The PDK used here is IHP SG13G2 with a modified .lib file: the timing, capacitance and power values were changed, while the .lef, .gds and wire RC files are unchanged. All results below are for the modified .lib, and differ from what the original PDK gives.

[config.mk]
export PLATFORM = ihp-sg13g2
export DESIGN_NAME = cdc_sync_flt_flat
export DESIGN_NICKNAME = d
export VERILOG_FILES = /design/src/rtl/cdc_sync_flt_pkg.sv /design/src/rtl/cdc_sync_flt_if.sv /design/src/rtl/cdc_sync.sv /design/src/rtl/cdc_sync_flt_ch.sv /design/src/rtl/dffr.sv /design/src/rtl/cdc_sync_flt.sv /design/src/flat_wrapper.sv
export SDC_FILE = /design/constraint.sdc
export NUM_CORES = 1
export LEC_CHECK = 0
export BUFFER_PORTS_ARGS = -buffer_cell sg13g2_buf_2
export CORE_MARGIN = 20
export CORE_UTILIZATION = 35
export CTS_BUF_LIST = sg13g2_buf_16
export DETAILED_ROUTE_END_ITERATION = 16
export GPL_ROUTABILITY_DRIVEN = 0
export LIB_FILES = /design/modified/sg13g2_stdcell_typ_1p20V_25C.lib
export PLACE_DENSITY = 0.59
export SYNTH_ARGS = -nofsm -noshare
export SYNTH_HDL_FRONTEND = slang
export SYNTH_SLANG_ARGS = --single-unit
[constraint.sdc]
create_clock -name clk_i -period 1.59 [get_ports clk_i]
set_input_delay 0.159 -clock clk_i [delete_from_list [all_inputs] [get_ports clk_i]]
set_output_delay 0.159 -clock clk_i [all_outputs]
set_load 0.005 [all_outputs]
[src/rtl/cdc_sync_flt_pkg.sv]
// Shared definitions for the cdc_sync_flt multi-channel synchroniser/filter:
// legal parameter ranges and the filter counter width helper.
`timescale 1ns/1ps
package cdc_pkg;

  localparam int STAGE_MIN    = 2;
  localparam int STAGE_MAX    = 4;
  localparam int CHANNELS_MIN = 1;
  localparam int CHANNELS_MAX = 32;
  localparam int FILT_CNT_MIN = 1;
  localparam int FILT_CNT_MAX = 255;

  // One spare bit above $clog2 keeps FILT_CNT=1 at a legal 1-bit width.
  function automatic int flt_cnt_w(input int filt_cnt);
    return $clog2(filt_cnt) + 1;
  endfunction

endpackage

[src/rtl/cdc_sync_flt_if.sv]
// Bundles the per-channel data, edge and control signals of cdc_sync_flt.
// CDC_SYNC_FLT_STICKY_EN adds the sticky event outputs and their clears.
`timescale 1ns/1ps
interface cdc_sync_flt_if #(parameter int CHANNELS = 4);

  logic                flt_en_i;
  logic [CHANNELS-1:0] dat_i;
  logic [CHANNELS-1:0] dat_o;
  logic [CHANNELS-1:0] rise_o;
  logic [CHANNELS-1:0] fall_o;
`ifdef CDC_SYNC_FLT_STICKY_EN
  logic [CHANNELS-1:0] evt_clr_i;
  logic [CHANNELS-1:0] evt_o;

  modport master (output flt_en_i, dat_i, evt_clr_i,
                  input  dat_o, rise_o, fall_o, evt_o);
  modport slave  (input  flt_en_i, dat_i, evt_clr_i,
                  output dat_o, rise_o, fall_o, evt_o);
`else
  modport master (output flt_en_i, dat_i,
                  input  dat_o, rise_o, fall_o);
  modport slave  (input  flt_en_i, dat_i,
                  output dat_o, rise_o, fall_o);
`endif

endinterface

[src/rtl/cdc_sync.sv]
// STAGE-deep synchroniser chain built only from dffr flops, no logic between them.
`timescale 1ns/1ps
module cdc_sync #(
  parameter int                    DATA_WIDTH = 1,
  parameter int                    STAGE      = 2,
  parameter logic [DATA_WIDTH-1:0] RST_VAL    = '0
) (
  input  logic                  clk_i,
  input  logic                  rst_n_i,
  input  logic [DATA_WIDTH-1:0] d_i,
  output logic [DATA_WIDTH-1:0] q_o
);

  logic [DATA_WIDTH-1:0] chain [STAGE+1];

  assign chain[0] = d_i;

  for (genvar i = 0; i < STAGE; i++) begin : g_stage
    dffr #(.WIDTH(DATA_WIDTH), .RST_VAL(RST_VAL)) u_ff (
      .clk_i   (clk_i),
      .rst_n_i (rst_n_i),
      .d_i     (chain[i]),
      .q_o     (chain[i+1])
    );
  end

  assign q_o = chain[STAGE];

endmodule

[src/rtl/cdc_sync_flt_ch.sv]
// One channel: synchroniser chain, consecutive-mismatch filter and registered
// rise/fall pulses derived from the filtered level.
`timescale 1ns/1ps
module cdc_sync_flt_ch
  import cdc_pkg::*;
#(
  parameter int   STAGE    = 2,
  parameter int   FILT_CNT = 4,
  parameter logic RST_VAL  = 1'b0
) (
  input  logic clk_i,
  input  logic rst_n_i,
  input  logic flt_en_i,
  input  logic dat_i,
  output logic dat_o,
  output logic rise_o,
  output logic fall_o
);

  localparam int              CNT_W    = flt_cnt_w(FILT_CNT);
  localparam logic [CNT_W-1:0] CNT_LAST = CNT_W'(FILT_CNT - 1);

  logic             sync_s;
  logic             q_d, q_q;
  logic             rise_d, rise_q;
  logic             fall_d, fall_q;
  logic [CNT_W-1:0] cnt_d, cnt_q;

  cdc_sync #(.DATA_WIDTH(1), .STAGE(STAGE), .RST_VAL(RST_VAL)) u_sync (
    .clk_i   (clk_i),
    .rst_n_i (rst_n_i),
    .d_i     (dat_i),
    .q_o     (sync_s)
  );

  // Any matching sample or bypass cycle restarts the mismatch count.
  always_comb begin
    q_d   = q_q;
    cnt_d = '0;
    if (!flt_en_i) begin
      q_d = sync_s;
    end else if (sync_s != q_q) begin
      if (cnt_q == CNT_LAST) q_d   = sync_s;
      else                   cnt_d = cnt_q + CNT_W'(1);
    end
    rise_d = q_d & ~q_q;
    fall_d = ~q_d & q_q;
  end

  always_ff @(posedge clk_i or negedge rst_n_i) begin
    if (!rst_n_i) begin
      q_q    <= RST_VAL;
      cnt_q  <= '0;
      rise_q <= 1'b0;
      fall_q <= 1'b0;
    end else begin
      q_q    <= q_d;
      cnt_q  <= cnt_d;
      rise_q <= rise_d;
      fall_q <= fall_d;
    end
  end

  assign dat_o  = q_q;
  assign rise_o = rise_q;
  assign fall_o = fall_q;

endmodule

[src/rtl/dffr.sv]
// Plain register with asynchronous active-low reset to a parameterised value.
`timescale 1ns/1ps
module dffr #(
  parameter int               WIDTH   = 1,
  parameter logic [WIDTH-1:0] RST_VAL = '0
) (
  input  logic             clk_i,
  input  logic             rst_n_i,
  input  logic [WIDTH-1:0] d_i,
  output logic [WIDTH-1:0] q_o
);

  always_ff @(posedge clk_i or negedge rst_n_i) begin
    if (!rst_n_i) q_o <= RST_VAL;
    else          q_o <= d_i;
  end

endmodule

[src/rtl/cdc_sync_flt.sv]
// Multi-channel synchroniser with glitch filter and edge pulses.
// Optional sticky event flags are built when CDC_SYNC_FLT_STICKY_EN is defined.
`timescale 1ns/1ps
module cdc_sync_flt
  import cdc_pkg::*;
#(
  parameter int                  STAGE    = 2,
  parameter int                  CHANNELS = 4,
  parameter int                  FILT_CNT = 4,
  parameter logic [CHANNELS-1:0] RST_VAL  = '0
) (
  input  logic            clk_i,
  input  logic            rst_n_i,
  cdc_sync_flt_if.slave   bus
);

  if (STAGE < STAGE_MIN || STAGE > STAGE_MAX ||
      CHANNELS < CHANNELS_MIN || CHANNELS > CHANNELS_MAX ||
      FILT_CNT < FILT_CNT_MIN || FILT_CNT > FILT_CNT_MAX) begin : g_bad_param
    $error("cdc_sync_flt: STAGE, CHANNELS or FILT_CNT outside legal range");
  end

  logic [CHANNELS-1:0] dat_w;
  logic [CHANNELS-1:0] rise_w;
  logic [CHANNELS-1:0] fall_w;

  for (genvar c = 0; c < CHANNELS; c++) begin : g_ch
    cdc_sync_flt_ch #(
      .STAGE    (STAGE),
      .FILT_CNT (FILT_CNT),
      .RST_VAL  (RST_VAL[c])
    ) u_ch (
      .clk_i    (clk_i),
      .rst_n_i  (rst_n_i),
      .flt_en_i (bus.flt_en_i),
      .dat_i    (bus.dat_i[c]),
      .dat_o    (dat_w[c]),
      .rise_o   (rise_w[c]),
      .fall_o   (fall_w[c])
    );
  end

  assign bus.dat_o  = dat_w;
  assign bus.rise_o = rise_w;
  assign bus.fall_o = fall_w;

`ifdef CDC_SYNC_FLT_STICKY_EN
  logic [CHANNELS-1:0] evt_d, evt_q;

  // A new edge pulse takes priority over a clear arriving in the same cycle.
  always_comb begin
    evt_d = rise_w | fall_w | (evt_q & ~bus.evt_clr_i);
  end

  always_ff @(posedge clk_i or negedge rst_n_i) begin
    if (!rst_n_i) evt_q <= '0;
    else          evt_q <= evt_d;
  end

  assign bus.evt_o = evt_q;
`endif

endmodule

[src/flat_wrapper.sv]
// flat-port wrapper written by rule: the top's interface ports become plain ports
module cdc_sync_flt_flat import cdc_pkg::*;
#(
  parameter int                  STAGE    = 2,
  parameter int                  CHANNELS = 4,
  parameter int                  FILT_CNT = 4,
  parameter logic [CHANNELS-1:0] RST_VAL  = '0
)
  (clk_i, rst_n_i, bus_flt_en_i, bus_dat_i, bus_dat_o, bus_rise_o, bus_fall_o);
  cdc_sync_flt_if #(.CHANNELS(CHANNELS)) bus_i ();
  input  logic clk_i;
  input  logic rst_n_i;
  input wire logic [$bits(bus_i.flt_en_i)-1:0] bus_flt_en_i;
  input wire logic [$bits(bus_i.dat_i)-1:0] bus_dat_i;
  output wire logic [$bits(bus_i.dat_o)-1:0] bus_dat_o;
  output wire logic [$bits(bus_i.rise_o)-1:0] bus_rise_o;
  output wire logic [$bits(bus_i.fall_o)-1:0] bus_fall_o;
  assign bus_i.flt_en_i = bus_flt_en_i;
  assign bus_i.dat_i = bus_dat_i;
  assign bus_dat_o = bus_i.dat_o;
  assign bus_rise_o = bus_i.rise_o;
  assign bus_fall_o = bus_i.fall_o;
  cdc_sync_flt #(.STAGE(STAGE), .CHANNELS(CHANNELS), .FILT_CNT(FILT_CNT), .RST_VAL(RST_VAL)) u_core (.clk_i(clk_i), .rst_n_i(rst_n_i), .bus(bus_i));
endmodule
[ihp-sg13g2_excerpts/config.mk]
# Excerpt of ihp-sg13g2/config.mk
# The design's config.mk overrides what is set with ?=.
export DONT_USE_CELLS += \
sg13g2_lgcp_1 \
sg13g2_sighold \
sg13g2_slgcp_1 \
sg13g2_dfrbp_2
export IO_PLACER_V ?= Metal2
export IO_PLACER_H ?= Metal3
export MIN_ROUTING_LAYER    ?= Metal2
export MAX_ROUTING_LAYER    ?= Metal5
[ihp-sg13g2_excerpts/tech.lef]
# Excerpt of ihp-sg13g2/lef/sg13g2_tech.lef
LAYER Metal1
  TYPE ROUTING ;
  DIRECTION HORIZONTAL ;
  PITCH 0.42 ;
  WIDTH 0.16 ;
END Metal1
LAYER Metal2
  TYPE ROUTING ;
  DIRECTION VERTICAL ;
  PITCH 0.48 ;
  WIDTH 0.20 ;
END Metal2
LAYER Metal3
  TYPE ROUTING ;
  DIRECTION HORIZONTAL ;
  PITCH 0.42 ;
  WIDTH 0.20 ;
END Metal3
LAYER Metal4
  TYPE ROUTING ;
  DIRECTION VERTICAL ;
  PITCH 0.48 ;
  WIDTH 0.20 ;
END Metal4
LAYER Metal5
  TYPE ROUTING ;
  DIRECTION HORIZONTAL ;
  PITCH 0.42 ;
  WIDTH 0.20 ;
END Metal5
# Excerpt of ihp-sg13g2/lef/sg13g2_stdcell.lef
SITE CoreSite
  CLASS CORE ;
  SIZE 0.48 BY 3.78 ;
END CoreSite
[ihp-sg13g2_excerpts/setRC.tcl]
# Excerpt of ihp-sg13g2/setRC.tcl
# kohm/um and pF/um, for estimates until the routed wires are extracted.
set_layer_rc -layer Metal2 -resistance 2.53519E-03 -capacitance 1.69121E-04
set_layer_rc -layer Metal3 -resistance 1.54329E-03 -capacitance 1.82832E-04
set_layer_rc -layer Metal4 -resistance 6.31424E-04 -capacitance 1.66454E-04
set_layer_rc -layer Metal5 -resistance 6.84051E-04 -capacitance 8.57431E-05
set_wire_rc -signal -resistance 2.07259E-03 -capacitance 1.73072E-04
set_wire_rc -clock -resistance 2.48603E-03 -capacitance 1.44812E-04
[ihp-sg13g2_excerpts/modified/cells.lib]
/* modified .lib: these are not the original PDK's values */
/* An excerpt, not the whole library; the values are the modified ones that the flow read. Cells:
   for some kinds of gate, the type with the most instances after synthesis (run 1). Some cells of
   the worst setup path after layout (run 1) are included. Some of that path's arcs have their delay
   table, with only the index points near the path's slews and loads. Of an arc's conditions, only
   those that set its delay on the path are kept. Further tables are examples, with their first few
   index points only. Everything else is left out. */
/* /design/modified/sg13g2_stdcell_typ_1p20V_25C.lib (modified) */
library (sg13g2_stdcell_typ_1p20V_25C) {
  delay_model : table_lookup;
  capacitive_load_unit (1,pf);
  leakage_power_unit : "1pW";
  time_unit : "1ns";
  voltage_unit : "1V";
  input_threshold_pct_fall : 50;
  input_threshold_pct_rise : 50;
  nom_voltage : 1.2;
  output_threshold_pct_fall : 50;
  output_threshold_pct_rise : 50;
  slew_lower_threshold_pct_fall : 20;
  slew_lower_threshold_pct_rise : 20;
  slew_upper_threshold_pct_fall : 80;
  slew_upper_threshold_pct_rise : 80;
  power_lut_template (POWER_7x7ds1) {
    variable_1 : input_transition_time;
    variable_2 : total_output_net_capacitance;
  }
  lu_table_template (TIMING_DELAY_7x7ds1) {
    variable_1 : input_net_transition;
    variable_2 : total_output_net_capacitance;
  }
  power_lut_template (passive_POWER_7x1ds1) {
    variable_1 : input_transition_time;
  }
  cell (sg13g2_and2_2) {
    area : 10.8864;
    pin (X) {
      direction : "output";
      function : "(A*B)";
      timing () {
        related_pin : "B";
        timing_sense : positive_unate;
        timing_type : combinational;
        cell_fall (TIMING_DELAY_7x7ds1) {
          index_1 ("0.0186, 0.0966, 0.174");
          index_2 ("0.001, 0.0468");
          values ( \
            "0.103551, 0.193448", \
            "0.158663, 0.249766", \
            "0.197698, 0.291626" \
          );
        }
      }
    }
    pin (A) {
      direction : "input";
      capacitance : 0.00281789;
      rise_capacitance : 0.00282233;
      fall_capacitance : 0.00281344;
    }
    pin (B) {
      direction : "input";
      capacitance : 0.00283407;
      rise_capacitance : 0.00289867;
      fall_capacitance : 0.00276948;
    }
  }
  cell (sg13g2_and4_1) {
    area : 14.5152;
    cell_leakage_power : 106.336;
    pin (X) {
      direction : "output";
      function : "(A*B*C*D)";
    }
    pin (A) {
      direction : "input";
      capacitance : 0.00263044;
      rise_capacitance : 0.0026156;
      fall_capacitance : 0.00264529;
    }
    pin (B) {
      direction : "input";
      capacitance : 0.00277033;
      rise_capacitance : 0.00280859;
      fall_capacitance : 0.00273205;
    }
    pin (C) {
      direction : "input";
      capacitance : 0.00276522;
      rise_capacitance : 0.00281382;
      fall_capacitance : 0.00271663;
    }
    pin (D) {
      direction : "input";
      capacitance : 0.00277406;
      rise_capacitance : 0.00283313;
      fall_capacitance : 0.00271497;
    }
  }
  cell (sg13g2_buf_1) {
    area : 7.2576;
    cell_leakage_power : 59.5712;
    pin (X) {
      direction : "output";
      function : "A";
      timing () {
        related_pin : "A";
        timing_sense : positive_unate;
        timing_type : combinational;
        cell_rise (TIMING_DELAY_7x7ds1) {
          index_1 ("0.0186, 0.0966");
          index_2 ("0.001, 0.0234");
          values ( \
            "0.0670962, 0.155675", \
            "0.112015, 0.201458" \
          );
        }
      }
      internal_power () {
        related_pin : "A";
        rise_power (POWER_7x7ds1) {
          index_1 ("0.0186, 0.0966, 0.174");
          index_2 ("0.001, 0.0234, 0.039");
          values ( \
            "0.00480011, 0.00514451, 0.00513567", \
            "0.00457216, 0.00485445, 0.00491896", \
            "0.00460407, 0.00481116, 0.0048184" \
          );
        }
      }
    }
    pin (A) {
      direction : "input";
      capacitance : 0.00190125;
      rise_capacitance : 0.00192589;
      fall_capacitance : 0.0018766;
    }
  }
  cell (sg13g2_dfrbpq_1) {
    area : 48.9888;
    cell_leakage_power : 188.891;
    pin (Q) {
      direction : "output";
      function : "IQ";
      timing () {
        related_pin : "CLK";
        timing_sense : non_unate;
        timing_type : rising_edge;
        cell_rise (TIMING_DELAY_7x7ds1) {
          index_1 ("0.0186, 0.0966");
          index_2 ("0.001, 0.0234");
          values ( \
            "0.2204, 0.312394", \
            "0.273375, 0.36618" \
          );
        }
      }
    }
    pin (CLK) {
      direction : "input";
      capacitance : 0.00304665;
      rise_capacitance : 0.00326629;
      fall_capacitance : 0.0027904;
      internal_power () {
        rise_power (passive_POWER_7x1ds1) {
          index_1 ("0.0186, 0.0966, 0.174");
          values ( \
            "0.0145818, 0.0140719, 0.0141067" \
          );
        }
      }
    }
    pin (D) {
      direction : "input";
      capacitance : 0.00156158;
      rise_capacitance : 0.00155048;
      fall_capacitance : 0.00157269;
    }
    pin (RESET_B) {
      direction : "input";
      capacitance : 0.00559533;
      rise_capacitance : 0.00560625;
      fall_capacitance : 0.00558622;
    }
    ff (IQ,IQN) {
      clear : "RESET_B'";
      clocked_on : "CLK";
      next_state : "D";
    }
  }
  cell (sg13g2_inv_1) {
    area : 5.4432;
    cell_leakage_power : 30.2415;
    pin (Y) {
      direction : "output";
      function : "!(A)";
      timing () {
        related_pin : "A";
        timing_sense : negative_unate;
        timing_type : combinational;
        cell_rise (TIMING_DELAY_7x7ds1) {
          index_1 ("0.0186, 0.0966");
          index_2 ("0.001, 0.0234");
          values ( \
            "0.0213873, 0.0882928", \
            "0.0414267, 0.132474" \
          );
        }
      }
    }
    pin (A) {
      direction : "input";
      capacitance : 0.0028101;
      rise_capacitance : 0.00286082;
      fall_capacitance : 0.0027594;
    }
  }
  cell (sg13g2_mux2_1) {
    area : 18.144;
    cell_leakage_power : 98.5356;
    pin (X) {
      direction : "output";
      function : "(!S*A0)+(S*A1)";
      timing () {
        related_pin : "S";
        timing_sense : negative_unate;
        timing_type : combinational;
        when : "(A0 * !A1)";
        cell_rise (TIMING_DELAY_7x7ds1) {
          index_1 ("0.0186, 0.0966");
          index_2 ("0.001, 0.0234, 0.039");
          values ( \
            "0.127118, 0.203284, 0.251336", \
            "0.163749, 0.24003, 0.288097" \
          );
        }
      }
    }
    pin (A0) {
      direction : "input";
      capacitance : 0.00255811;
      rise_capacitance : 0.00259717;
      fall_capacitance : 0.00251903;
    }
    pin (A1) {
      direction : "input";
      capacitance : 0.00265384;
      rise_capacitance : 0.00269275;
      fall_capacitance : 0.00261493;
    }
    pin (S) {
      direction : "input";
      capacitance : 0.00464629;
      rise_capacitance : 0.00468886;
      fall_capacitance : 0.00460371;
    }
  }
  cell (sg13g2_nand2_1) {
    area : 7.2576;
    cell_leakage_power : 30.0609;
    pin (Y) {
      direction : "output";
      function : "!(A*B)";
    }
    pin (A) {
      direction : "input";
      capacitance : 0.0032611;
      rise_capacitance : 0.00330823;
      fall_capacitance : 0.00321397;
    }
    pin (B) {
      direction : "input";
      capacitance : 0.00336528;
      rise_capacitance : 0.00349851;
      fall_capacitance : 0.00323203;
    }
  }
  cell (sg13g2_nand3b_1) {
    area : 12.7008;
    pin (Y) {
      direction : "output";
      function : "!(!A_N*B*C)";
      timing () {
        related_pin : "C";
        timing_sense : negative_unate;
        timing_type : combinational;
        cell_fall (TIMING_DELAY_7x7ds1) {
          index_1 ("0.0966, 0.174");
          index_2 ("0.001, 0.0234, 0.039");
          values ( \
            "0.109936, 0.292767, 0.413659", \
            "0.13149, 0.326406, 0.448872" \
          );
        }
      }
    }
    pin (A_N) {
      direction : "input";
      capacitance : 0.00251149;
      rise_capacitance : 0.00254535;
      fall_capacitance : 0.00247763;
    }
    pin (B) {
      direction : "input";
      capacitance : 0.00335959;
      rise_capacitance : 0.00347903;
      fall_capacitance : 0.00324014;
    }
    pin (C) {
      direction : "input";
      capacitance : 0.00337852;
      rise_capacitance : 0.0035156;
      fall_capacitance : 0.00324144;
    }
  }
  cell (sg13g2_nor3_1) {
    area : 9.072;
    cell_leakage_power : 65.608;
    pin (Y) {
      direction : "output";
      function : "!(A+B+C)";
      timing () {
        related_pin : "A";
        timing_sense : negative_unate;
        timing_type : combinational;
        cell_rise (TIMING_DELAY_7x7ds1) {
          index_1 ("0.0186, 0.0966");
          index_2 ("0.001, 0.0234, 0.039");
          values ( \
            "0.0852109, 0.305918, 0.457478", \
            "0.113597, 0.336312, 0.488347" \
          );
        }
      }
      internal_power () {
        related_pin : "C";
        rise_power (POWER_7x7ds1) {
          index_1 ("0.0186, 0.0966, 0.174");
          index_2 ("0.001, 0.0234");
          values ( \
            "0.00300453, 0.00333503", \
            "0.00286799, 0.00311804", \
            "0.00298711, 0.00306164" \
          );
        }
      }
    }
    pin (A) {
      direction : "input";
      capacitance : 0.00313142;
      rise_capacitance : 0.00308894;
      fall_capacitance : 0.00317389;
    }
    pin (B) {
      direction : "input";
      capacitance : 0.00314315;
      rise_capacitance : 0.00313316;
      fall_capacitance : 0.00315316;
    }
    pin (C) {
      direction : "input";
      capacitance : 0.00301471;
      rise_capacitance : 0.00309523;
      fall_capacitance : 0.00293419;
    }
  }
  cell (sg13g2_xnor2_1) {
    area : 14.5152;
    cell_leakage_power : 101.279;
    pin (Y) {
      direction : "output";
      function : "!(A^B)";
      timing () {
        related_pin : "A";
        timing_sense : non_unate;
        timing_type : combinational;
        cell_rise (TIMING_DELAY_7x7ds1) {
          index_1 ("0.0186, 0.0966, 0.174");
          index_2 ("0.001, 0.0234");
          values ( \
            "0.0495005, 0.169638", \
            "0.0745634, 0.198911", \
            "0.090133, 0.224194" \
          );
        }
      }
    }
    pin (A) {
      direction : "input";
      capacitance : 0.00573423;
      rise_capacitance : 0.00576808;
      fall_capacitance : 0.00570037;
    }
    pin (B) {
      direction : "input";
      capacitance : 0.00519008;
      rise_capacitance : 0.0052118;
      fall_capacitance : 0.00516835;
    }
  }
}
Results with the modified .lib:
### Cells and area after synthesis (run 1), for the excerpt's cell types

Cells by type:

| library cell | count | total area (sq um) |
|---|---|---|
| dfrbpq_1 | 32 | 1,567.6 |
| buf_1 | 12 | 87.1 |
| nor3_1 | 8 | 72.6 |
| nand2_1 | 8 | 58.1 |
| inv_1 | 8 | 43.5 |
| mux2_1 | 4 | 72.6 |
| and4_1 | 4 | 58.1 |
| xnor2_1 | 4 | 58.1 |
| nand3b_1 | 4 | 50.8 |
| and2_2 | 4 | 43.5 |
| types not in the excerpt (3) | 13 | 139.7 |
| total | 101 | 2,251.7 |

### Worst setup path after layout (run 1), arc by arc

Loads are pin plus wire capacitance. Wire resistance can move a delay away from a plain table lookup.

| start of the path | value |
|---|---|
| kind | flip-flop to flip-flop |
| clock arrival at the launching flip-flop | 0.2105 ns |

Arc by arc:

| library cell | timing arc | edge in and out | input wire delay (ns) | input transition (ns) | fanout | output load (pF) | cell delay (ns) |
|---|---|---|---|---|---|---|---|
| dfrbpq_1 | CLK to Q | rise to rise | 0.0000 | 0.0280 | 4 | 0.0220 | 0.3129 |
| nand3b_1 | C to Y | rise to fall | 0.0002 | 0.1355 | 1 | 0.0039 | 0.1455 |
| and2_2 | B to X | fall to fall | 0.0000 | 0.0868 | 3 | 0.0144 | 0.1784 |
| mux2_1 | S to X | fall to rise | 0.0002 | 0.0525 | 1 | 0.0046 | 0.1553 |

| end of the path | value |
|---|---|
| arrival | 1.0030 ns |
| required time | 1.6305 ns |
| path slack | 0.6275 ns |

Results with the modified .lib:
==> results of run 1 <==
[sequential cells by signal, indices dropped and copies added, names as in the netlist]
register                                  flops
u_core.g_ch.u_ch.u_sync.g_stage.u_ff.q_o      8
u_core.g_ch.u_ch.cnt_q                       12
u_core.g_ch.u_ch.fall_o                       4
u_core.g_ch.u_ch.dat_o                        4
u_core.g_ch.u_ch.rise_o                       4
[layout make-up]
type | count | area, um^2 | area share
Clock buffer | 9 | 408 | 0.148
Inverter | 8 | 43.5 | 0.0158
Multi-Input combinational cell | 48 | 530 | 0.192
Sequential cell | 32 | 1570 | 0.569
Timing Repair Buffer | 24 | 207 | 0.0750
[power by group through the flow]
stage / Clock [W] / Combinational, W / Sequential (W)
after floorplan: 0 / 0.0000529 / 0.00154
after global placement: 0 / 0.0000811 / 0.00154
after detailed placement: 0 / 0.0000829 / 0.00154
after CTS: 0.000959 / 0.0000839 / 0.00153
after global routing: 0.000993 / 0.0000918 / 0.00153
final: 0.000945 / 0.0000810 / 0.00153
[metrics by stage]
step	instances	power, W
global route	121	0.00262
finish	121	0.00255
floorplan	101	0.00159
CTS	121	0.00257
global placement	112	0.00162
detailed placement	112	0.00162
[cell usage in the layout, fill, tap and decap left out]
| cell type | count |
|---|---|
| dfrbpq_1 | 32 |
| buf_2 | 18 |
| buf_16 | 9 |
| nand2_1 | 8 |
| nor2_1 | 8 |
| inv_1 | 8 |
| nor3_1 | 8 |
| buf_1 | 6 |
| xor2_1 | 4 |
| xnor2_1 | 4 |
| nand3b_1 | 4 |
| and2_2 | 4 |
| and4_1 | 4 |
| mux2_1 | 4 |
[cell families (layout without fill, tap and decap cells)]
family                 count (synthesis)  after routing
multiplexers                           4              4
flip-flops                            32             32
buffers and inverters                 21             41
AND/OR/NAND/NOR                       36             36
XOR/XNOR                               8              8
[path summary, 6_finish.rpt]
check                                                                     from                                              to  slack [ns]  cells past startpoint
worst max-delay path                              u_core.g_ch[1].u_ch.cnt_q[0]                       u_core.g_ch[1].u_ch.dat_o        0.63                      3
worst min-delay path                                              bus_dat_i[3]  u_core.g_ch[3].u_ch.u_sync.g_stage[0].u_ff.q_o        0.07                      1
worst max register to register                    u_core.g_ch[1].u_ch.cnt_q[0]                       u_core.g_ch[1].u_ch.dat_o        0.63                      3
worst min register to register  u_core.g_ch[3].u_ch.u_sync.g_stage[0].u_ff.q_o  u_core.g_ch[3].u_ch.u_sync.g_stage[1].u_ff.q_o        0.27                      0
max in group asynchronous                                              rst_n_i  u_core.g_ch[0].u_ch.u_sync.g_stage[1].u_ff.q_o        0.91                      2
min in group asynchronous                                              rst_n_i  u_core.g_ch[0].u_ch.u_sync.g_stage[0].u_ff.q_o        0.29                      1
[routing by layer]
metal | vias up | global-route usage
Metal1 | 382 | -
Metal3 | 2 | 0.0449
Metal2 | 310 | 0.0800
Metal5 | - | 0
Metal4 | 0 | 0
==> impl_metrics.json, run 1 <==
{
  "status": "finished clean",
  "timing.fmax_ghz": 1.04,
  "synth_comb_area_leader": "simple AND/OR/NAND/NOR gates",
  "drc": 0,
  "synthSimpleGateAreaFrac": 0.151,
  "setup_violations": 0,
  "finish.instance_area_um2": 2760,
  "endpoint_kind": "register",
  "powerDensity_nw_per_um2": 927,
  "postCtsHoldBufs": 0,
  "crit_type": "register to register",
  "holdWs_ns": 0.0688,
  "num-nets-final": 130,
  "avgSynthCellArea_um2": 22.3,
  "cts_setup_buffers": 0,
  "grt_max_degree": 9,
  "power_frac_comb": 0.032,
  "wl_per_cell_um": 22.7,
  "crit_path_top_delay_cell": "dfrbpq_1",
  "seqPwrFrac": 0.598,
  "rsz0062_at_grt": "false",
  "ys.flop_type": "dfrbpq_1",
  "cts_resized": 0,
  "skew_ns": 0.00202,
  "synthDistinctLibCells": 13,
  "via_count": 694,
  "p_leak_nw": 149,
  "cp.arrival_ns": 1.00,
  "worstHoldPathType": "input pin to register",
  "syn-cell-area_um2": 2250,
  "period_share": 0.605,
  "die_x_um": 120,
  "hpwl_um": 2010,
  "synth_most_common_cell": "dfrbpq_1",
  "dpl_cell_area_um2": 2350,
  "cts_tree": "built",
  "io_buffers": 18,
  "yosysWarnings": 1,
  "cts.clk_slew.worst_paths_ns": 0.03,
  "finish.utilization": 0.458,
  "viasPerCell": 5.74,
  "syn_nets": 108,
  "dieArea_um2": 14500,
  "cts_inserted_buffers": 9,
  "wl_um": 2750,
  "fin_tns_setup_ns": 0,
  "finalWorstSetupSlack_ns": 0.628,
  "synthToLayoutAreaGrowth_pct": 22.4,
  "drt_iter0_markers": 28,
  "grt.overflow.total": 0,
  "grt_pass1_vias": 709,
  "clockBufferDepth": 2,
  "antenna_found_initial": 0,
  "slowest_delay_ns": 0.31,
  "fillers": 324,
  "worstSetupStartpointType": "register",
  "synth-xor-area-share": 0.0516,
  "p_int_w": 0.00223,
  "antenna_cells": 0,
  "critPathMaxFanout": 4,
  "h-tree-depth": 3,
  "insertion_delay_ns": 0.21,
  "core_area_um2": 6020,
  "path_cells": "nand3b_1 > and2_2 > mux2_1",
  "muxShareOfSynthArea": 0.0322,
  "cts.sinks": 32,
  "grt_usage": 0.0301,
  "slew_headroom": 0.893,
  "yosys-top-cells-area": "dfrbpq_1 (70%), buf_1 (3.9%), mux2_1 (3.2%)",
  "maxSlewViolCount": 0,
  "dr.pass1.iters": 2,
  "rows": 20,
  "drv_cap": 0,
  "worst_pin_slew_ns": 0.269,
  "die-height_um": 120,
  "postRouteAntennaNets": 0,
  "clockPowerShare": 0.370,
  "p_sw_frac": 0.127,
  "drt-metal2-wl_um": 1590,
  "yosysTopAreaCell": "dfrbpq_1",
  "highest_layer": "Metal4",
  "yosys.area.top_type_share": 0.696,
  "irDropWorstVdd_v": 0.00309,
  "start_util": 0.374,
  "drive_gt1_frac": 0.256,
  "dr_wl_metal3_um": 1150,
  "cp_num_buf_inv": 0,
  "p_switching_w": 0.000325,
  "yosysSeqAreaShare": 0.696,
  "cts_root_buffer": "buf_16",
  "fanout_violations": 0,
  "hold_viol": 0,
  "synthCells": 101,
  "synthTopCellsByCount": "dfrbpq_1 (32), buf_1 (12)",
  "min_period_ns": 0.962,
  "metal4_length_um": 6,
  "synth-seq-cells": 32,
  "nWellTaps": 0,
  "cp.required_ns": 1.63,
  "io_pins": 19,
  "place_ws_ns": 0.532,
  "grt_pass1_wl_um": 4290,
  "crit_family": "simple AND/OR/NAND/NOR gates",
  "synth_compound_area_frac": 0
}
Note: power is estimated with default switching activity, not from simulation.
==> run 2, diff against run 1 <==
- clock period: 1.59 -> 0.9 ns (I/O delays scaled with it)
Results with the modified .lib:
==> run 2 against run 1 <==
Net effect:
- worst hold slack improved by 0.14 ns
- critical path depth did not move
- final cell count rose by 19%
- global-route usage rose by 0.29 points
- fmax rose by 9.5%
- via count rose by 9.2%
- highest routed layer unchanged
- sequential share of layout area fell by 4.1 points
==> impl_metrics.json, run 2 (synthesis gave the netlist of run 1 again) <==
{
  "hold_viol": 0,
  "layout_commonest_cell": "dfrbpq_1",
  "r2r-end": "u_core.g_ch[3].u_ch.dat_o",
  "endpoint_kind": "register",
  "die_x_um": 120,
  "cts.clk_slew.worst_paths_ns": 0.03,
  "reg2reg_depth": 3,
  "dr.pass1.iters": 4,
  "drive_gt1_frac": 0.285,
  "start_util": 0.374,
  "finalWorstSetupSlack_ns": 0.0214,
  "final_cell_mix": "dfrbpq_1 (30), buf_2 (26), buf_1 (17), buf_16 (9)",
  "wl_um": 3100,
  "p_total_w": 0.00457,
  "largest_reg_flops": 12,
  "maxSlewViolCount": 0,
  "timing.fmax_ghz": 1.14,
  "slowest_delay_ns": 0.25,
  "cp_num_cells": 3,
  "crit_start": "u_core.g_ch[3].u_ch.cnt_q[2]",
  "worst_pin_slew_ns": 0.166,
  "dieArea_um2": 14500,
  "hpwl_um": 2300,
  "nWellTaps": 0,
  "viasPerCell": 5.26,
  "crit_family": "simple AND/OR/NAND/NOR gates",
  "cts_root_buffer": "buf_16",
  "core_area_um2": 6020,
  "fillers": 337,
  "io_pins": 19,
  "grt_usage": 0.0330,
  "dpl_cell_area_um2": 2470,
  "powerDensity_nw_per_um2": 1530,
  "postRouteAntennaNets": 0,
  "place_ws_ns": 0.00777,
  "irDropWorstVdd_v": 0.0198,
  "grt_max_degree": 9,
  "h-tree-depth": 3,
  "cts.sinks": 32,
  "drv_cap": 0,
  "antenna_cells": 0,
  "via_count": 758,
  "crit_type": "register to register",
  "wl_per_cell_um": 21.6,
  "fanout_violations": 0,
  "antenna_found_initial": 0,
  "worstHoldPathType": "input pin to register",
  "io_buffers": 18,
  "grt_pass1_vias": 772,
  "finish.instance_area_um2": 2980,
  "grt.overflow.total": 0,
  "path_cells": "nand3b_1 > and2_2 > mux2_1",
  "crit_path_top_delay_cell": "dfrbpq_1",
  "die-height_um": 120,
  "drt_iter0_markers": 51,
  "rsz0062_at_grt": "true",
  "endpoint": "u_core.g_ch[3].u_ch.dat_o",
  "cts_tree": "built",
  "status": "finished clean",
  "cts_inserted_buffers": 9,
  "setup_violations": 0,
  "cp.required_ns": 0.94,
  "fin_tns_setup_ns": 0,
  "largest-register": "u_core.g_ch.u_ch.cnt_q",
  "synthToLayoutAreaGrowth_pct": 32.2,
  "p_leak_nw": 137,
  "regToRegStartpoint": "u_core.g_ch[3].u_ch.cnt_q[2]",
  "period_share": 0.976,
  "reg.largest.list": "u_core.g_ch.u_ch.cnt_q x12, u_core.g_ch.u_ch.u_sync.g_stage.u_ff.q_o x8",
  "critPathMaxFanout": 3,
  "insertion_delay_ns": 0.21,
  "holdWs_ns": 0.210,
  "num-nets-final": 153,
  "skew_ns": 0.00102,
  "grt_pass1_wl_um": 4900,
  "clockBufferDepth": 2,
  "cp.arrival_ns": 0.92,
  "drc": 0,
  "rows": 20,
  "slew_headroom": 0.934,
  "cp_num_buf_inv": 0,
  "min_period_ns": 0.879,
  "reg2reg_slack_ns": 0.02,
  "worstSetupStartpointType": "register"
}
==> run 2: changes by cell type in the layout (fill, tap and decap cells not counted) <==
cell / change
buf_1: +11
buf_2: +8
dlygate4sd3_1: +4
dfrbpq_1: -2
dfrbpq_2: +2
==> run 2: layer usage <==
metal	part of all wire	vias up	GRT usage	routed length (um)
Metal5	0	-	0	0
Metal4	0.0045	0	0	14
Metal3	0.36	4	0.0439	1130
Metal2	0.63	324	0.0947	1960
Metal1	-	430	-	-
==> run 2: worst min path at each step <==
stage,endpoint,startpoint,cells after the start,slack (ns)
floorplan,u_core.g_ch[0].u_ch.u_sync.g_stage[0].u_ff.q_o,bus_dat_i[0],0,0.14
global placement,u_core.g_ch[2].u_ch.u_sync.g_stage[0].u_ff.q_o,bus_dat_i[2],1,0.22
detailed placement,u_core.g_ch[2].u_ch.u_sync.g_stage[0].u_ff.q_o,bus_dat_i[2],1,0.22
CTS,u_core.g_ch[3].u_ch.cnt_q[0],bus_flt_en_i,3,0.21
global route,u_core.g_ch[2].u_ch.cnt_q[2],bus_flt_en_i,2,0.23
finish,u_core.g_ch[3].u_ch.cnt_q[0],bus_flt_en_i,3,0.21
==> run 2: repair_timing <==
item | 4_1_cts | 5_1_grt
setup buffers | 0 | 3
setup endpoints to repair | 0 | 13
hold buffers | 4 | 0
resized for setup | 0 | 7
hold endpoints to repair | 4 | 0
==> run 2: area by class of cell <==
type                       count  area (um^2)  area share
inverter                       8         43.5      0.0146
sequential                    32         1570       0.528
multi-input combinational     48          530       0.178
timing repair buffer          47          425       0.143
clock buffer                   9          408       0.137
==> run 2: tightest hold or removal path, delay by kind of cell <==
| kind | cells | cell delay, ns |
|---|---|---|
| buffers and inverters | 1 | 0.14 |
| AND/OR/NAND/NOR | 2 | 0.14 |
==> run 2: through the flow <==
| step | utilization | instances |
|---|---|---|
| floorplan | - | 101 |
| global placement | 0.410 | 128 |
| detailed placement | 0.410 | 128 |
| CTS | 0.489 | 141 |
| global route | 0.494 | 144 |
| finish | 0.494 | 144 |
==> run 2: power breakdown <==
part	total, W	internal (W)	switching, W
clock network	0.00168	0.00121	0.000467
logic	0.000204	0.0000975	0.000106
registers	0.00268	0.00266	0.0000229
==> run 3, diff against run 2 <==
- ABC_AREA: unset -> 1
- PLACE_DENSITY: 0.59 -> 0.58
Results with the modified .lib:
==> run 3 against run 2 <==
Net effect:
- non-clock buffer count shrank 9
- cell area grew 3.5%
- sequential power is essentially flat
- combinational power shrank 17%
- register-to-register slack gained 0.05 ns
- clock power is essentially flat
- setup slack gained 0.046 ns
- critical path depth grew 1
- fmax grew 5.5%
- die area grew 6.3%
- critical endpoint is now u_core.g_ch[0].u_ch.rise_o
==> impl_metrics.json, run 3 <==
{
  "yosysWarnings": 1,
  "worst_pin_slew_ns": 0.281,
  "syn_nets": 126,
  "drt_iter0_markers": 25,
  "muxShareOfSynthArea": 0,
  "maxSlewViolCount": 0,
  "synth_most_common_cell": "dfrbpq_1",
  "synthSimpleGateAreaFrac": 0.221,
  "num-nets-final": 161,
  "dieArea_um2": 15400,
  "rows": 21,
  "period_share": 0.925,
  "cp.arrival_ns": 0.85,
  "hpwl_um": 2470,
  "synthTopCellsByCount": "dfrbpq_1 (32), buf_1 (12), inv_1 (12), nor3_1 (12)",
  "cts.clk_slew.worst_paths_ns": 0.03,
  "wl_per_cell_um": 21.5,
  "cts_inserted_buffers": 9,
  "dpl_cell_area_um2": 2600,
  "drc": 0,
  "yosysSeqAreaShare": 0.635,
  "regArea_um2": 1580,
  "core_area_um2": 6630,
  "drt-metal2-wl_um": 1950,
  "powerDensity_nw_per_um2": 1470,
  "slew_headroom": 0.888,
  "syn-cell-area_um2": 2470,
  "setup_violations": 0,
  "synth-seq-cells": 32,
  "yosys-top-cells-area": "dfrbpq_1 (64%), nor3_1 (4.4%), buf_1 (3.5%)",
  "finalWorstSetupSlack_ns": 0.0674,
  "hold_viol": 0,
  "h-tree-depth": 3,
  "postRouteAntennaNets": 0,
  "grt_usage": 0.0329,
  "multi_input_area_um2": 639,
  "timing.fmax_ghz": 1.20,
  "insertion_delay_ns": 0.21,
  "synth_comb_area_leader": "simple AND/OR/NAND/NOR gates",
  "irDropWorstVdd_v": 0.00409,
  "crit_type": "register to register",
  "die-height_um": 124,
  "largest_reg_flops": 12,
  "finish.utilization": 0.465,
  "avgSynthCellArea_um2": 20.7,
  "p_leak_nw": 159,
  "dr.pass1.iters": 4,
  "holdWs_ns": 0.135,
  "drive_gt1_frac": 0.401,
  "yosysTopAreaCell": "dfrbpq_1",
  "fin_tns_setup_ns": 0,
  "min_period_ns": 0.833,
  "die_x_um": 124,
  "synth_compound_area_frac": 0.0147,
  "dr_wl_metal3_um": 1300,
  "critPathMaxFanout": 4,
  "start_util": 0.372,
  "clockBufferDepth": 2,
  "worstHoldPathType": "input pin to register",
  "cp.required_ns": 0.92,
  "via_count": 816,
  "cts_tree": "built",
  "fillers": 385,
  "ys.flop_type": "dfrbpq_1",
  "synthToLayoutAreaGrowth_pct": 24.9,
  "io_buffers": 18,
  "io_pins": 19,
  "skew_ns": 0.00232,
  "largest-register": "u_core.g_ch.u_ch.cnt_q",
  "cts_setup_buffers": 0,
  "wl_um": 3270,
  "antenna_found_initial": 0,
  "finish.instance_area_um2": 3080,
  "grt_max_degree": 9,
  "grt_pass1_vias": 893,
  "min_path_cells": 3,
  "synth-xor-area-share": 0.0235,
  "grt_pass1_wl_um": 5290,
  "grt.overflow.total": 0,
  "endpoint_kind": "register",
  "drv_cap": 0,
  "reg2reg_depth": 4,
  "fanout_violations": 0,
  "nWellTaps": 0,
  "reg.largest.list": "u_core.g_ch.u_ch.cnt_q x12, u_core.g_ch.u_ch.u_sync.g_stage.u_ff.q_o x8",
  "yosys.area.top_type_share": 0.635,
  "synthDistinctLibCells": 19,
  "place_ws_ns": 0.0661,
  "final_cell_mix": "dfrbpq_1 (27), buf_2 (22), inv_1 (12), nor3_1 (12), buf_1 (12)",
  "antenna_cells": 0,
  "cts.sinks": 32,
  "metal4_length_um": 18,
  "worstSetupStartpointType": "register",
  "viasPerCell": 5.37,
  "rsz0062_at_grt": "false",
  "cts_root_buffer": "buf_16",
  "status": "finished clean",
  "layout_commonest_cell": "dfrbpq_1",
  "synthCells": 119
}
==> run 3: worst max-delay path, stage by stage (launching register included) <==
cell      delay, ns
dfrbpq_1       0.31
nand2_2        0.10
nor2b_2        0.10
nor2_2         0.06
nor3_1         0.08
==> run 3: final timing paths <==
kind	to	start	slack, ns
worst max-delay path	u_core.g_ch[0].u_ch.rise_o	u_core.g_ch[0].u_ch.cnt_q[0]	0.07
max in group asynchronous	u_core.g_ch[2].u_ch.fall_o	rst_n_i	0.31
worst max register to register	u_core.g_ch[0].u_ch.rise_o	u_core.g_ch[0].u_ch.cnt_q[0]	0.07
worst min-delay path	u_core.g_ch[3].u_ch.cnt_q[1]	bus_flt_en_i	0.13
worst min register to register	u_core.g_ch[2].u_ch.u_sync.g_stage[1].u_ff.q_o	u_core.g_ch[2].u_ch.u_sync.g_stage[0].u_ff.q_o	0.27
min in group asynchronous	u_core.g_ch[0].u_ch.dat_o	rst_n_i	0.33
==> run 3: through the flow <==
step                      power, W  std cells
after floorplan            0.00281        119
after global placement     0.00287        139
after detailed placement   0.00287        139
after CTS                  0.00456        152
after global routing       0.00465        152
final                      0.00453        152
==> run 3: cells by family after synthesis <==
kind of cell / count (synthesis)
DFF: 32
buffers and inverters: 31
and+or+nand+nor: 48
xor gates and xnor gates: 4
AOI/OAI and AO/OA: 4
==> run 3: layout make-up <==
| class | count | area share |
|---|---|---|
| flip-flops and latches | 32 | 0.512 |
| multi-input cells | 56 | 0.207 |
| inverters | 17 | 0.0342 |
| clock buffers | 9 | 0.133 |
| repair buffers | 38 | 0.114 |
==> run 3: timing repair <==
action / CTS / global route
resized for setup: 0 / 5
hold endpoints to repair: 4 / 0
hold buffers: 4 / 0
setup endpoints to repair: 0 / 5
==> run 3: metal layers <==
layer,track usage,share of wire
Metal2,0.0892,0.60
Metal3,0.0475,0.40
Metal4,0,0.0055
Metal5,0,0
==> run 3: report_power, final <==
part           internal (W)  switching [W]
combinational     0.0000757      0.0000948
clock               0.00121       0.000450
sequential          0.00266      0.0000380
total               0.00394       0.000583
